**config.mk**
```make
export PLATFORM = ihp-sg13g2
export DESIGN_NAME = mm_exp_ctrl
export DESIGN_NICKNAME = d
export VERILOG_FILES = /design/src/rtl/mm_exp_ctrl.sv
export SDC_FILE = /design/constraint.sdc
export NUM_CORES = 1
export LEC_CHECK = 0
export ABC_CLOCK_PERIOD_IN_PS = 1800
export BUFFER_PORTS_ARGS = -buffer_cell sg13g2_buf_2
export CORE_MARGIN = 20
export CORE_UTILIZATION = 33
export CTS_BUF_LIST = sg13g2_buf_4
export CTS_CLUSTER_DIAMETER = 80
export DETAILED_ROUTE_END_ITERATION = 8
export GPL_ROUTABILITY_DRIVEN = 0
export HOLD_SLACK_MARGIN = 0.12
export PLACE_DENSITY = 0.61
export SYNTH_ARGS = -nofsm -noshare
export SYNTH_HDL_FRONTEND = slang
export SYNTH_SLANG_ARGS = --single-unit
```
**constraint.sdc**
```tcl
create_clock -name clk -period 1.8 [get_ports clk]
set_input_delay 0.18 -clock clk [delete_from_list [all_inputs] [get_ports clk]]
set_output_delay 0.18 -clock clk [all_outputs]
set_load 0.02 [all_outputs]
```
**src/rtl/mm_exp_ctrl.sv**
```systemverilog
// rtl/mm_exp_ctrl.sv - left-to-right binary exponentiation sequencer for a Montgomery multiplier
module mm_exp_ctrl #(
    parameter int EXP_AW     = 8,
    parameter int MM_TIMEOUT = 4096
) (
    input  logic              clk,
    input  logic              rst,
    input  logic              start,
    input  logic [EXP_AW-1:0] exp_len,
    output logic [EXP_AW-1:0] exp_bit_addr,
    input  logic              exp_bit,
    output logic              mm_start,
    input  logic              mm_done,
    output logic [2:0]        mm_opa_sel,
    output logic [2:0]        mm_opb_sel,
    output logic              mm_dst_sel,
    output logic              busy,
    output logic              done,
    output logic              err,
    output logic [15:0]       op_count
);

    localparam int TW = $clog2(MM_TIMEOUT + 1);
    localparam logic [TW-1:0]     T_LAST = TW'(MM_TIMEOUT - 1);
    localparam logic [TW-1:0]     T_ONE  = TW'(1);
    localparam logic [EXP_AW-1:0] I_ONE  = EXP_AW'(1);

    localparam logic [2:0] SRC_ACC = 3'd0;
    localparam logic [2:0] SRC_XM  = 3'd1;
    localparam logic [2:0] SRC_X   = 3'd2;
    localparam logic [2:0] SRC_R2  = 3'd3;
    localparam logic [2:0] SRC_ONE = 3'd4;

    typedef enum logic [3:0] {
        S_IDLE, S_INIT_X, S_INIT_A, S_FETCH, S_BIT,
        S_SQR, S_MUL, S_FIN, S_WAIT, S_DONE
    } state_t;

    state_t            state, state_nx;
    state_t            src, src_nx;
    state_t            op_state;
    logic [EXP_AW-1:0] idx, idx_nx;
    logic              bit_q, bit_nx;
    logic              err_q, err_nx;
    logic [15:0]       op_cnt;
    logic [TW-1:0]     wcnt;
    logic              issue;
    logic              accept;
    logic              step;

    always_ff @(posedge clk) begin
        if (!rst) begin
            state  <= S_IDLE;
            src    <= S_IDLE;
            idx    <= '0;
            bit_q  <= 1'b0;
            err_q  <= 1'b0;
            op_cnt <= 16'd0;
            wcnt   <= '0;
        end else begin
            state <= state_nx;
            src   <= src_nx;
            idx   <= idx_nx;
            bit_q <= bit_nx;
            err_q <= err_nx;
            if (accept)
                op_cnt <= 16'd0;
            else if (issue && op_cnt != 16'hFFFF)
                op_cnt <= op_cnt + 16'd1;
            // wcnt counts the issue cycle too, so timeout lands MM_TIMEOUT cycles after mm_start
            if (issue)
                wcnt <= T_ONE;
            else if (state == S_WAIT)
                wcnt <= wcnt + T_ONE;
        end
    end

    always_comb begin
        state_nx = state;
        src_nx   = src;
        idx_nx   = idx;
        bit_nx   = bit_q;
        err_nx   = 1'b0;
        issue    = 1'b0;
        accept   = 1'b0;
        step     = 1'b0;
        case (state)
            S_IDLE: begin
                if (start) begin
                    if (exp_len != '0) begin
                        accept   = 1'b1;
                        idx_nx   = exp_len - I_ONE;
                        state_nx = S_INIT_X;
                    end else begin
                        err_nx = 1'b1;
                    end
                end
            end
            S_INIT_X, S_INIT_A, S_SQR, S_MUL, S_FIN: begin
                issue    = 1'b1;
                src_nx   = state;
                state_nx = S_WAIT;
            end
            S_FETCH: state_nx = S_BIT;
            S_BIT: begin
                bit_nx   = exp_bit;
                state_nx = S_SQR;
            end
            S_WAIT: begin
                if (mm_done) begin
                    case (src)
                        S_INIT_X: state_nx = S_INIT_A;
                        S_INIT_A: state_nx = S_FETCH;
                        S_SQR: begin
                            if (bit_q) state_nx = S_MUL;
                            else       step     = 1'b1;
                        end
                        S_MUL:   step     = 1'b1;
                        S_FIN:   state_nx = S_DONE;
                        default: state_nx = S_IDLE;
                    endcase
                    if (step) begin
                        if (idx != '0) begin
                            idx_nx   = idx - I_ONE;
                            state_nx = S_FETCH;
                        end else begin
                            state_nx = S_FIN;
                        end
                    end
                end else if (wcnt >= T_LAST) begin
                    err_nx   = 1'b1;
                    state_nx = S_IDLE;
                end
            end
            S_DONE:  state_nx = S_IDLE;
            default: state_nx = S_IDLE;
        endcase
    end

    // Selects follow the issuing op from its mm_start cycle until WAIT is left.
    always_comb begin
        op_state   = issue ? state : ((state == S_WAIT) ? src : S_IDLE);
        mm_opa_sel = SRC_ACC;
        mm_opb_sel = SRC_ACC;
        mm_dst_sel = 1'b0;
        case (op_state)
            S_INIT_X: begin mm_opa_sel = SRC_X;   mm_opb_sel = SRC_R2;  mm_dst_sel = 1'b1; end
            S_INIT_A: begin mm_opa_sel = SRC_ONE; mm_opb_sel = SRC_R2;  end
            S_MUL:    begin mm_opa_sel = SRC_ACC; mm_opb_sel = SRC_XM;  end
            S_FIN:    begin mm_opa_sel = SRC_ACC; mm_opb_sel = SRC_ONE; end
            default:  begin mm_opa_sel = SRC_ACC; mm_opb_sel = SRC_ACC; end
        endcase
    end

    assign mm_start     = issue;
    assign busy         = (state != S_IDLE) && (state != S_DONE);
    assign done         = (state == S_DONE);
    assign err          = err_q;
    assign op_count     = op_cnt;
    assign exp_bit_addr = idx;

endmodule

```
# --- Word-level counts from Yosys, hierarchy flattened ---
# Cells that the tools add are included.
word_totals:
  regBits: 47
  inputBits: 13
  out_inout_bits: 35
op_classes:
  addsub: 4
  magnitude_cmp: 1
  eq_ne: 28
  n_mux: 35
  bitwise: 1
  reduce_logical: 14
ops:
  columns: ["cell", "n"]
  rows:
  - ["$mux W8", 5]
  - ["$pmux W4 S5", 2]
  - ["$eq A4 B3 Y1 const B", 9]
  - ["$mux W4", 8]
  - ["$add A16 B1 Y16 const B", 1]
  - ["$eq A4 B2 Y1 const B", 4]
  - ["$ne A16 B16 Y1 const B", 1]
  - ["$pmux W8 S2", 1]
  - ["$reduce_bool A8 Y1", 2]
  - ["$sub A8 B1 Y8 const B", 2]
  - ["$mux W1", 14]
  - ["$add A13 B1 Y13 const B", 1]
  - ["$ge A13 B12 Y1 const B", 1]
  - ["$eq A4 B1 Y1 const B", 3]
  - ["$pmux W3 S3", 1]
  - ["$eq A4 B4 Y1 const B", 2]
  - ["$ne A2 B2 Y1 const B", 4]
  - ["$ne A4 B4 Y1 const B", 2]
  - ["$pmux W3 S2", 1]
  - ["$reduce_and A6 Y1", 1]
  - ["$reduce_or A2 Y1", 3]
  - ["$ne A5 B5 Y1 const B", 1]
  - ["$reduce_and A5 Y1", 1]
  - ["$reduce_or A5 Y1", 1]
  - ["9 further kinds", 12]

# --- Logic depth before layout (Yosys ltp) ---
# Gate-level depths: netlist (run 1).
logic_depth:
  ltp_word: 7
  mapped_depth: 9
  mapped_depth_nobuf: 6

# --- Worst setup path after synthesis (run 1) ---
# OpenSTA, ideal clock, no wires.
synth_path:
  path_kind: "register to register"
  from: "register op_cnt[1], in the netlist op_count[1]"
  to: "register op_cnt[12], in the netlist op_count[12]"
  setup_ns: 0.120
  arrival_time_ns: 1.189
  t_required_ns: 1.680
  setup_slack_ns: 0.491
  stages_incl_launch_ff: 7
  path_cell_list: "dfrbpq_1 -> nand4_1 -> or3_1 -> nor3_2 -> nand4_1 -> xor2_1 -> nor2_2"
synth_via:
  elab_chain_len: 2
  word_cells_on_any_way: 3
  cone_classes: "1 x add/sub; 1 x eq/ne; 1 x reduce/logical"
synth_lines:
  columns: ["element", "line", "source"]
  rows:
  - ["start, declared", "45", "logic [15:0] op_cnt;"]
  - ["start signal, assigned", "69", "op_cnt <= op_cnt + 16'd1;"]
  - ["parallel branches: the longest is 2 deep, another holds $add A16 B1 Y16", null, null]
# Parallel ways; which one is timed is not known.
# A chain may end at the register's enable or synchronous reset.

# --- Worst setup path after layout (run 1) ---
layout_path:
  from: "register state[3]"
  to: "output mm_opb_sel[1]"
layout_via:
  elab_chain_len: 7
  word_cells_on_any_way: 16
  cone_classes: "10 x eq/ne; 4 x mux; 2 x reduce/logical"
layout_lines:
  columns: ["element", "line", "source"]
  rows:
  - ["start, declared", "39", "state_t state, state_nx;"]
  - ["start signal, assigned", "61", "state <= state_nx;"]
  - ["$eq A4 B1 Y1 (tied with other cells)", "87", "case (state)"]
  - ["$reduce_or A5 Y1", "87", null]
  - ["$mux W1", "87", null]
  - ["$mux W4 *", "142", "op_state = issue ? state : ((state == S_WAIT) ? src : S_IDLE);"]
  - ["$eq A4 B2 Y1 / $eq A4 B1 Y1 (equally long branches)", "146", "case (op_state)"]
  - ["$reduce_or A2 Y1 (no source line)", null, null]
  - ["$pmux W3 S3 *", "146", null]
  - ["end, declared", "15", "output logic [2:0] mm_opb_sel,"]
# Mark *: on every way between the ends. The rest lies on a longest branch, timed or not.

==> impl_results.md, run 1 <==
- Detail Placement HPWL: approximately 7.4 mm
- Sequential fraction of the synthesis area: 0.4508
- Post-synth top area cell: dfrbpq_1
- P_sw: 0.0004728 W
- Setup Skew: between 6 and 7 ps
- Vias: about 2500
- Final ANT Viol Nets: 0
- P_int: about 0.0018 W
- Root Buffer: buf_4
- Initial core utilization: 0.3410
- Status: completed
- CTS tree: done
- Well-tap cell count: 0
- Die W: 164.4 um
- Worst path cell trace: inv_1, nor3_1, a21oi_1, nor2_1, and3_1, or2_1, buf_2
- Min Clock Period, post-route: between 1500 and 2000 ps
- Achievable Freq: roughly 620 MHz
- Crit-path slowest cell: dfrbpq_1
- Post-synth cell types: 33
- Slowest Stage Delay on Critical Path: around 260 ps
- Pre-antenna DRT Iters: 4
- Drt drc: 0
- Die Area: approximately 27000 um2
- DR iter-0 viols: 62
- Port Buf Inserts: between 40 and 50
- Synth area leaders: dfrbpq_1, nor2_1, o21ai_1
- First-pass GRT wire length: around 15 mm
- Synthesis-to-finish area growth: 16.84%
- Crit path capture type: output pin
- Fin crit share: 0.8935
- Longest Clk Path Bufs: 2
- Clock transition at path regs: 50 ps
- Wire length per cell: about 21 um
- CP Launch Type: register
- Core footprint: about 15000 um2
- Peak supply drop: 6444 uV
- Max-cap viol count: 0
- Yosys reg bits: 47
- Worst Setup Path Type: register to output pin
- Number of synthesis warnings: 1
- Via/cell ratio: approximately 5.6
- Number of diodes: 0
- Initial antenna violation count: 0
- Register share of total power: 0.666
- Critical path fanouts, max: 8
- Syn_area_per_cell: between 15 and 20 um2
- Tot GR Track Use: 0.04827
- # fillers: 986
- Die height: about 160 um
- Highest-count cells in the layout ignoring fill and taps: nor2_1, buf_2, dfrbpq_1, tiehi, o21ai_1
- Pins over their fanout limit: 0
- Total power: approximately 0.0023 W
- CTS sink count: 47
- Comb pwr share: 0.155
- Vias in the first global route: 2591
- Final hold vios: 0
- Top Metal Used: Metal5
- Measured slew at the worst slew-check pin: 266.6 ps
- Largest net degree at the start of global routing: 9
- Detailed-routing wirelength on Metal2: between 4 and 5 mm
- Metal4 wire len: 234 um
- Leak Pwr: 574.7 nW
- # setup viols final: 0
- Post-Synthesis Cells: roughly 340
- IO Pins: between 40 and 50
- WP data required: approximately 1600 ps
- Pins Over Slew Limit: 0
- Overflow after GRT: 0
- WP data arrival: 1430 ps
- CTS Buf Count: 9
- Switching Fraction: 0.2097
- Row count: 32
- Clock Latency Late Sink: between 200 and 250 ps
- Final net count: around 460
- Worst hold path class: input port to register
- Synth top area share: 0.4508
- Share of cells above drive strength 1: 0.1497
- Setup TNS: 0 ps
- WL Metal3: about 4.3 mm
- Worst path buffer plus inverter count: 2
- Synthesized cell area: a little over 5000 um2
- Clk pwr share: 0.179
- CTS HTree Levels: 3
- Top delay family on crit path: simple AND/OR/NAND/NOR gates
- PwrDens: 377.9 nW/um2
- Rel. slew slack: 0.8937
- Total Wirelength: 9.283 mm
- RSZ-0062 raised after global routing: false
## kinds of logic (layout without fill, tap and decap cells)
logic type / Yosys count / after routing / synth area share
compound gates: 61 / 61 / 0.1176
xor+xnor: 31 / 31 / 0.08810
buf+inv: 31 / 87 / 0.04512
flops: 47 / 47 / 0.4508
mux: 1 / 1 / 0.003553
other cells: 2 / 48 / 0.002842
simple gates: 166 / 166 / 0.2920
## flip-flops by register name (all words and copies together), names as in the netlist
register,flops
state,4
err,1
src,4
wcnt,13
bit_q,1
exp_bit_addr,8
op_count,16
## tightest hold or removal path: stages
cell and delay [ps]:
buf_2 70, nand4_1 40, o21ai_1 40
## power by group through the flow
stage | Combinational (W) | Clock, W | Sequential (W)
finish | 0.000349 | 0.000405 | 0.00150
global route | 0.000395 | 0.000462 | 0.00150
CTS | 0.000350 | 0.000426 | 0.00150
detailed placement | 0.000348 | 0 | 0.00152
global placement | 0.000347 | 0 | 0.00152
floorplan | 0.000232 | 0 | 0.00153
## cell usage after synthesis, drive strengths merged
cell type,count
nand3,14
nand3b,3
nand4,8
xor2,15
mux2,1
nor2b,4
dfrbpq,47
and3,2
a221oi,2
a21o,8
a21oi,19
tiehi,1
nand2,28
or2,10
o21ai,28
nor4,8
nor3,18
inv,14
or4,2
nand2b,5
and2,10
or3,4
nor2,50
xnor2,16
buf,17
a22oi,4
tielo,1
## stage by stage
stage | hold slack, ps | instance area [um2] | setup slack [ps] | utilization | std cells
after floorplan | 280.7 | 5441 | 491.2 | - | 385
after global placement | 307.1 | 5824 | 384.0 | 0.3888 | 430
after detailed placement | 302.8 | 5824 | 327.2 | 0.3888 | 430
after CTS | 128.1 | 5960 | 47.12 | 0.3979 | 440
after global routing | 133.6 | 5968 | 57.03 | 0.3984 | 441
final | 139.1 | 5968 | 191.7 | 0.3984 | 441
## layer usage
metal   vias to the layer above  GRT usage
Metal5                        -          0
Metal2                     1076     0.1131
Metal4                        2          0
Metal3                       39    0.08311
Metal1                     1339          -
## repair_timing
item / in CTS / in global routing
endpoints found under the setup margin: 0 / 2
gates resized for setup: 0 / 0
hold buffers: 0 / 0
setup buffers: 0 / 1
## cell type report
cell class              instances  area [um2]  share of cell area
inverters                      14       76.20             0.01277
multi-input cells             259        2560              0.4290
flip-flops and latches         47        2302              0.3858
clock buffers                   9       130.6             0.02189
tie cells                      48       348.4             0.05838
clock inverters                 1       5.443           0.0009121
repair buffers                 63       544.3             0.09121
## path summary, 6_finish.rpt
path | from | end | cells after the start | slack [ps]
setup / recovery | state[3] | mm_opb_sel[1] | 7 | 190
hold / removal | exp_len[7] | exp_bit_addr[7] | 3 | 140
setup reg to reg | state[3] | exp_bit_addr[4] | 7 | 360
hold reg to reg | op_count[15] | op_count[15] | 2 | 310
Power figures use the tool's default switching activity.
==> inputs of run 2 (changes only) <==
Settings changed: CORE_UTILIZATION 33 to 55, PLACE_DENSITY 0.61 to 0.89.
==> run 2 against run 1 <==
- sequential cell count stayed put
- combinational power is 2% higher
- power is 0.52% higher
- maximum frequency is 1.5% lower
- critical endpoint unchanged
- first-iteration DRC count grew to 2.5 times the previous value
- via count is 2.2% higher
- sequential power hardly changed
- clock power is 2% higher
- hold slack better by 14 ps
==> impl_results.md, run 2 (synthesis results as in run 1) <==
- Rel. slew slack: 0.8788 (-0.01482)
- Peak supply drop: 4118 uV (-36%)
- # fillers: 431 (-56%)
- Status: completed
- Min Clock Period, post-route: 1633 ps (+24.70 ps)
- IO Pins: 48 (unchanged)
- Hold-fix buffers at CTS: 0 (unchanged)
- CTS HTree Levels: 3 (unchanged)
- Pre-antenna DRT Iters: 4 (unchanged)
- FF/Latch Area: 2302 um2 (unchanged)
- Reg2Reg Capture Point: wcnt[8]
- Final hold vios: 0 (unchanged)
- R2R depth: 8 (+1)
- Pins over their fanout limit: 0 (unchanged)
- Share of cells above drive strength 1: 0.1448 (-0.004863)
- CTS Buf Count: 9 (unchanged)
- PwrDens: 379.6 nW/um2 (+0.46%)
- Wire length per cell: 21.43 um (+1.8%)
- Reg2Reg Launch Point: state[0]
- CTS tree: done
- Die Area: 18600 um2 (-31%)
- Vias: 2509 (+2.2%)
- Final ANT Viol Nets: 0 (unchanged)
- Multi-input gate area: 2560 um2 (unchanged)
- First-pass GRT wire length: 14.69 mm (-2.8%)
- Crit-path slowest cell: dfrbpq_1
- Well-tap cell count: 0 (unchanged)
- Clock transition at path regs: 50 ps (about the same)
- Total power: 0.002267 W (+0.52%)
- Total Wirelength: 9.470 mm (+2.0%)
- Synthesis-to-finish area growth: 16.91% (about the same)
- RSZ-0062 raised after global routing: false
- Initial core utilization: 0.5865 (+0.2455)
- Drt drc: 0 (unchanged)
- Hold path cells: 3 (unchanged)
- Max FFs per register: 16 (unchanged)
- CTS resizes: 0 (unchanged)
- Setup Skew: 7.594 ps (+0.7941 ps)
- Setup TNS: 0 ps (unchanged)
- Overflow after GRT: 0 (unchanged)
- CTS sink count: 47 (unchanged)
- Detail Placement HPWL: 7.600 mm (+2.2%)
- Slowest Stage Delay on Critical Path: 260 ps (about the same)
- Critical path fanouts, max: 8 (unchanged)
- Longest Clk Path Bufs: 2 (unchanged)
- DR iter-0 viols: 157 (+150%)
- Worst Setup Path Type: register to output pin
- Tot GR Track Use: 0.07132 (+0.02306)
- Clock Latency Late Sink: 230 ps (about the same)
- Worst hold path class: input port to register
- Leak Pwr: 197.7 nW (-66%)
- Final net count: 456 (+0.22%)
- Row count: 24 (-25%)
- CP Launch Type: register
- Initial antenna violation count: 0 (unchanged)
- WP data required: 1620 ps (about the same)
- Vias in the first global route: 2485 (-4.1%)
- Via/cell ratio: 5.676 (+1.9%)
- Post-CTS setup buffers: 0 (unchanged)
- Port Buf Inserts: 46 (unchanged)
- Core footprint: 8709 um2 (-42%)
- Worst path cell trace: inv_1, nor3_1, a21oi_1, nor2_1, and3_1, or2_1, buf_2
- Pins Over Slew Limit: 0 (unchanged)
- Hold Path End: exp_bit_addr[7]
- Commonest non-fill, non-tap cell in the layout: nor2_1
- WP data arrival: 1450 ps (+20 ps)
- Measured slew at the worst slew-check pin: 303.8 ps (+37.16 ps)
- Number of diodes: 0 (unchanged)
- Highest-count cells in the layout ignoring fill and taps: nor2_1, dfrbpq_1, tiehi
- Die height: 136.4 um (-17%)
- Achievable Freq: 612.4 MHz (-1.5%)
- Largest net degree at the start of global routing: 9 (unchanged)
- Crit path capture type: output pin
- # setup viols final: 0 (unchanged)
- Die W: 136.4 um (-17%)
- Fin crit share: 0.9072 (+0.01372)
- Max-cap viol count: 0 (unchanged)
- Reg2reg setup slack: 310 ps (-50 ps)
- Root Buffer: buf_4
- Hold_sp: exp_len[7]
- CP startpoint: state[3]
==> run 2: worst max-delay path: cells and delay by family, from the launching register on <==
kind | cells | cell delay (ps)
simple gates | 4 | 580
flops | 1 | 260
buf+inv | 2 | 260
compound gates | 1 | 120
==> run 2: worst max-delay path by stage <==
stage / endpoint / slack [ps] / cells after the start
final: mm_opb_sel[1] / 170 / 7
after floorplan: op_count[12] / 490 / 6
after CTS: mm_opb_sel[1] / 90 / 7
after detailed placement: op_count[12] / 320 / 6
after global routing: mm_opb_sel[0] / 60 / 7
after global placement: mm_opb_sel[1] / 450 / 7
==> run 2: power by group <==
| group | switching [W] | internal [W] |
|---|---|---|
| clock | 0.000227 | 0.000186 |
| sequential | 0.0000317 | 0.00147 |
| combinational | 0.000227 | 0.000128 |
==> run 2: area by class of cell <==
class | count | area share
clock buffer | 9 | 0.02188
sequential | 47 | 0.3856
clock inverter | 1 | 0.0009116
timing repair buffer | 64 | 0.09177
multi-input combinational | 259 | 0.4287
inverter | 14 | 0.01276
tie | 48 | 0.05834
==> run 2: through the flow <==
stage	area, um2	instances	util	setup slack (ps)	hold WS, ps
5_1_grt	5971	442	0.6856	56.08	139.0
6_report	5971	442	0.6856	167.0	153.3
4_1_cts	5964	441	0.6848	93.03	143.4
3_3_place_gp	5828	431	0.6692	447.4	300.2
2_1_floorplan	5441	385	-	491.2	280.7
3_5_place_dp	5828	431	0.6692	321.1	307.0
==> run 2: layer usage <==
layer	up-vias	GRT usage	wire (um)
Metal1	1343	-	-
Metal2	1099	0.1878	5136
Metal3	67	0.1045	3952
Metal4	0	0.003606	380
Metal5	-	0	0
==> inputs of run 3 (changes only) <==
Settings changed: ABC_AREA set to 1.
==> run 3 against run 2 <==
- critical path depth increased by 6
- global-route usage grew 0.32 points
- design area rose by 1.9%
- routed wire length is 3.3% higher
- first-iteration DRC count rose by 41%
- sequential share of layout area down 0.65 points
- clock-buffer cell count unchanged
- largest cell class is now sequential cells
- highest routed layer unchanged
==> impl_results.md, run 3 <==
- Status: completed
- Most used standard cell by instance count after synthesis: nor2_1
- Achievable Freq: 588.0 MHz (-4.0%)
- Crit path capture type: register
- CTS Buf Count: 9 (unchanged)
- PwrDens: 392.9 nW/um2 (+3.5%)
- Pins Over Slew Limit: 0 (unchanged)
- Detail Placement HPWL: 7.648 mm (+0.63%)
- Max-cap viol count: 0 (unchanged)
- Setup Skew: 7.834 ps (+0.2399 ps)
- Peak supply drop: 4041 uV (-1.9%)
- DR iter-0 viols: 222 (+41%)
- Wire length per cell: 20.21 um (-5.7%)
- Yosys reg bits: 47 (unchanged)
- Hold WS: 160.8 ps (+7.442 ps)
- Pins over their fanout limit: 0 (unchanged)
- Post-synth top area cell: dfrbpq_1
- Largest net degree at the start of global routing: 9 (unchanged)
- Initial core utilization: 0.5729 (-0.01354)
- Final net count: 498 (+9.2%)
- Drt drc: 0 (unchanged)
- Tot GR Track Use: 0.07456 (+0.003238)
- Highest-count cells in the layout ignoring fill and taps: buf_2, tiehi, nor2_1, dfrbpq_1, buf_1
- First-pass GRT wire length: 15.09 mm (+2.7%)
- Overflow after GRT: 0 (unchanged)
- Final ANT Viol Nets: 0 (unchanged)
- Synth top cells by count: nor2_1, dfrbpq_1, inv_1, nand2_1, a21oi_1
- Worst Setup Path Type: register to register
- Well-tap cell count: 0 (unchanged)
- CTS tree: done
- Commonest non-fill, non-tap cell in the layout: buf_2
- Core footprint: 8535 um2 (-2.0%)
- Fin crit share: 0.9448 (+0.03758)
- # setup viols final: 0 (unchanged)
- IO Pins: 48 (unchanged)
- Row count: 24 (unchanged)
- Critical path fanouts, max: 5 (-3)
- Worst hold path class: input port to register
- CTS HTree Levels: 3 (unchanged)
- WP data required: 1910 ps (+290 ps)
- Syn_area_per_cell: 14.13 um2 (-6.2%)
- Number of diodes: 0 (unchanged)
- Vias in the first global route: 2481 (-0.16%)
- Number of synthesis warnings: 1 (unchanged)
- Clock transition at path regs: 50 ps (about the same)
- Clock Latency Late Sink: 230 ps (about the same)
- Ys flop type: dfrbpq_1
- Synthesized cell area: 4890 um2 (-4.3%)
- Via/cell ratio: 5.463 (-3.8%)
- Sequential fraction of the synthesis area: 0.4709 (+0.02007)
- Leak Pwr: 187.4 nW (-5.2%)
- Longest Clk Path Bufs: 2 (unchanged)
- Synth top area share: 0.4709 (+0.02007)
- Die Area: 18030 um2 (-3.0%)
- Max FFs per register: 16 (unchanged)
- Port Buf Inserts: 46 (unchanged)
- Post-synth cell types: 28 (-15%)
- Setup TNS: 0 ps (unchanged)
- Post-Synthesis Cells: 346 (+2.1%)
- Min Clock Period, post-route: 1701 ps (+67.64 ps)
- Total Wirelength: 9.780 mm (+3.3%)
- Synth area leaders: dfrbpq_1, nor2_1, nand2_1
- Synthesis-to-finish area growth: 24.49%
- Measured slew at the worst slew-check pin: 265.3 ps (-38.45 ps)
- CTS sink count: 47 (unchanged)
- Pre-antenna DRT Iters: 4 (unchanged)
- Initial antenna violation count: 0 (unchanged)
- Vias: 2644 (+5.4%)
- Die height: 134.3 um (-1.5%)
- Root Buffer: buf_4
- Final hold vios: 0 (unchanged)
- Die W: 134.3 um (-1.5%)
- Share of cells above drive strength 1: 0.1901 (+0.04529)
- Rel. slew slack: 0.8942 (+0.01533)
- CP Launch Type: register
- WP data arrival: 1820 ps (+370 ps)
[run 3: cell types whose count changed in the layout (fill, tap and decap cells not counted), sizes merged, moves of 4 or more]
| cell | previous run | this run |
|---|---|---|
| and2 | 10 | 0 |
| or3 | 4 | 0 |
| nand2 | 28 | 39 |
| buf | 73 | 102 |
| xor2 | 15 | 5 |
| nand3 | 14 | 22 |
| a21o | 8 | 2 |
| or2 | 10 | 0 |
| a21oi | 19 | 29 |
| nor2 | 50 | 56 |
| nand2b | 5 | 9 |
| inv | 15 | 48 |
| o21ai | 28 | 22 |
[run 3: worst paths after layout]
kind | startpoint | to | slack, ps | depth (start not counted)
max reg2reg | op_count[0] | op_count[9] | 100 | 13
min reg2reg | wcnt[1] | wcnt[1] | 310 | 2
max | op_count[0] | op_count[9] | 100 | 13
min | rst | exp_bit_addr[7] | 160 | 3
[run 3: logic make-up (layout without fill, tap and decap cells)]
kind of cell,count (synthesis),after routing,synth area share
AO/OA/AOI/OAI,57,57,0.1102
XOR/XNOR,18,18,0.05343
buffers and inverters,59,151,0.07941
flip-flops,47,47,0.4709
multiplexers,1,1,0.003711
other,2,48,0.002969
AND/OR/NAND/NOR,162,162,0.2794
[run 3: per-stage QoR]
stage	area, um2	setup WS [ps]	std cells	total power (W)	util
4_1_cts	5877	13.08	464	0.002380	0.6886
2_1_floorplan	5224	87.32	392	0.001826	-
3_5_place_dp	5686	-9.497	449	0.001968	0.6662
3_3_place_gp	5686	76.78	449	0.001949	0.6662
6_report	6087	99.38	484	0.002392	0.7132
5_1_grt	6087	-33.81	484	0.002500	0.7132
[run 3: metal layers]
metal | routed length (um) | GRT usage
Metal5 | 0 | 0
Metal4 | 590 | 0.002921
Metal3 | 3681 | 0.1043
Metal2 | 5507 | 0.2045
[run 3: worst max-delay path, stage by stage, from the launching register on]
cell      delay [ps]
dfrbpq_2         220
nand2_2           90
nor3_2           130
nand4_1          170
nor3_2           120
nand4_1          180
nor3_2           120
nand3_1          150
buf_1            100
buf_1             60
buf_1            100
nand3_1           50
nand2_1           50
nor2_1            60
[run 3: report_power, final]
part,internal [W],switching [W],total [W]
logic,0.000164,0.000274,0.000438
clock network,0.000186,0.000224,0.000409
registers,0.00150,0.0000443,0.00154
total,0.00185,0.000542,0.00239
[run 3: final cells by class]
class / count / area (um2)
tie cells: 48 / 348.4
clock buffers: 9 / 130.6
inverters: 47 / 275.8
flip-flops and latches: 47 / 2308
fillers: 380 / 2448
multi-input cells: 238 / 2237
clock inverters: 1 / 5.443
repair buffers: 94 / 782.0
[run 3: repair_timing]
action,in CTS,in global routing
hold buffers,1,0
endpoints found under the setup margin,7,19
pin swaps,2,8
resized for setup,2,22
setup buffers,4,20
endpoints found under the hold margin,1,0
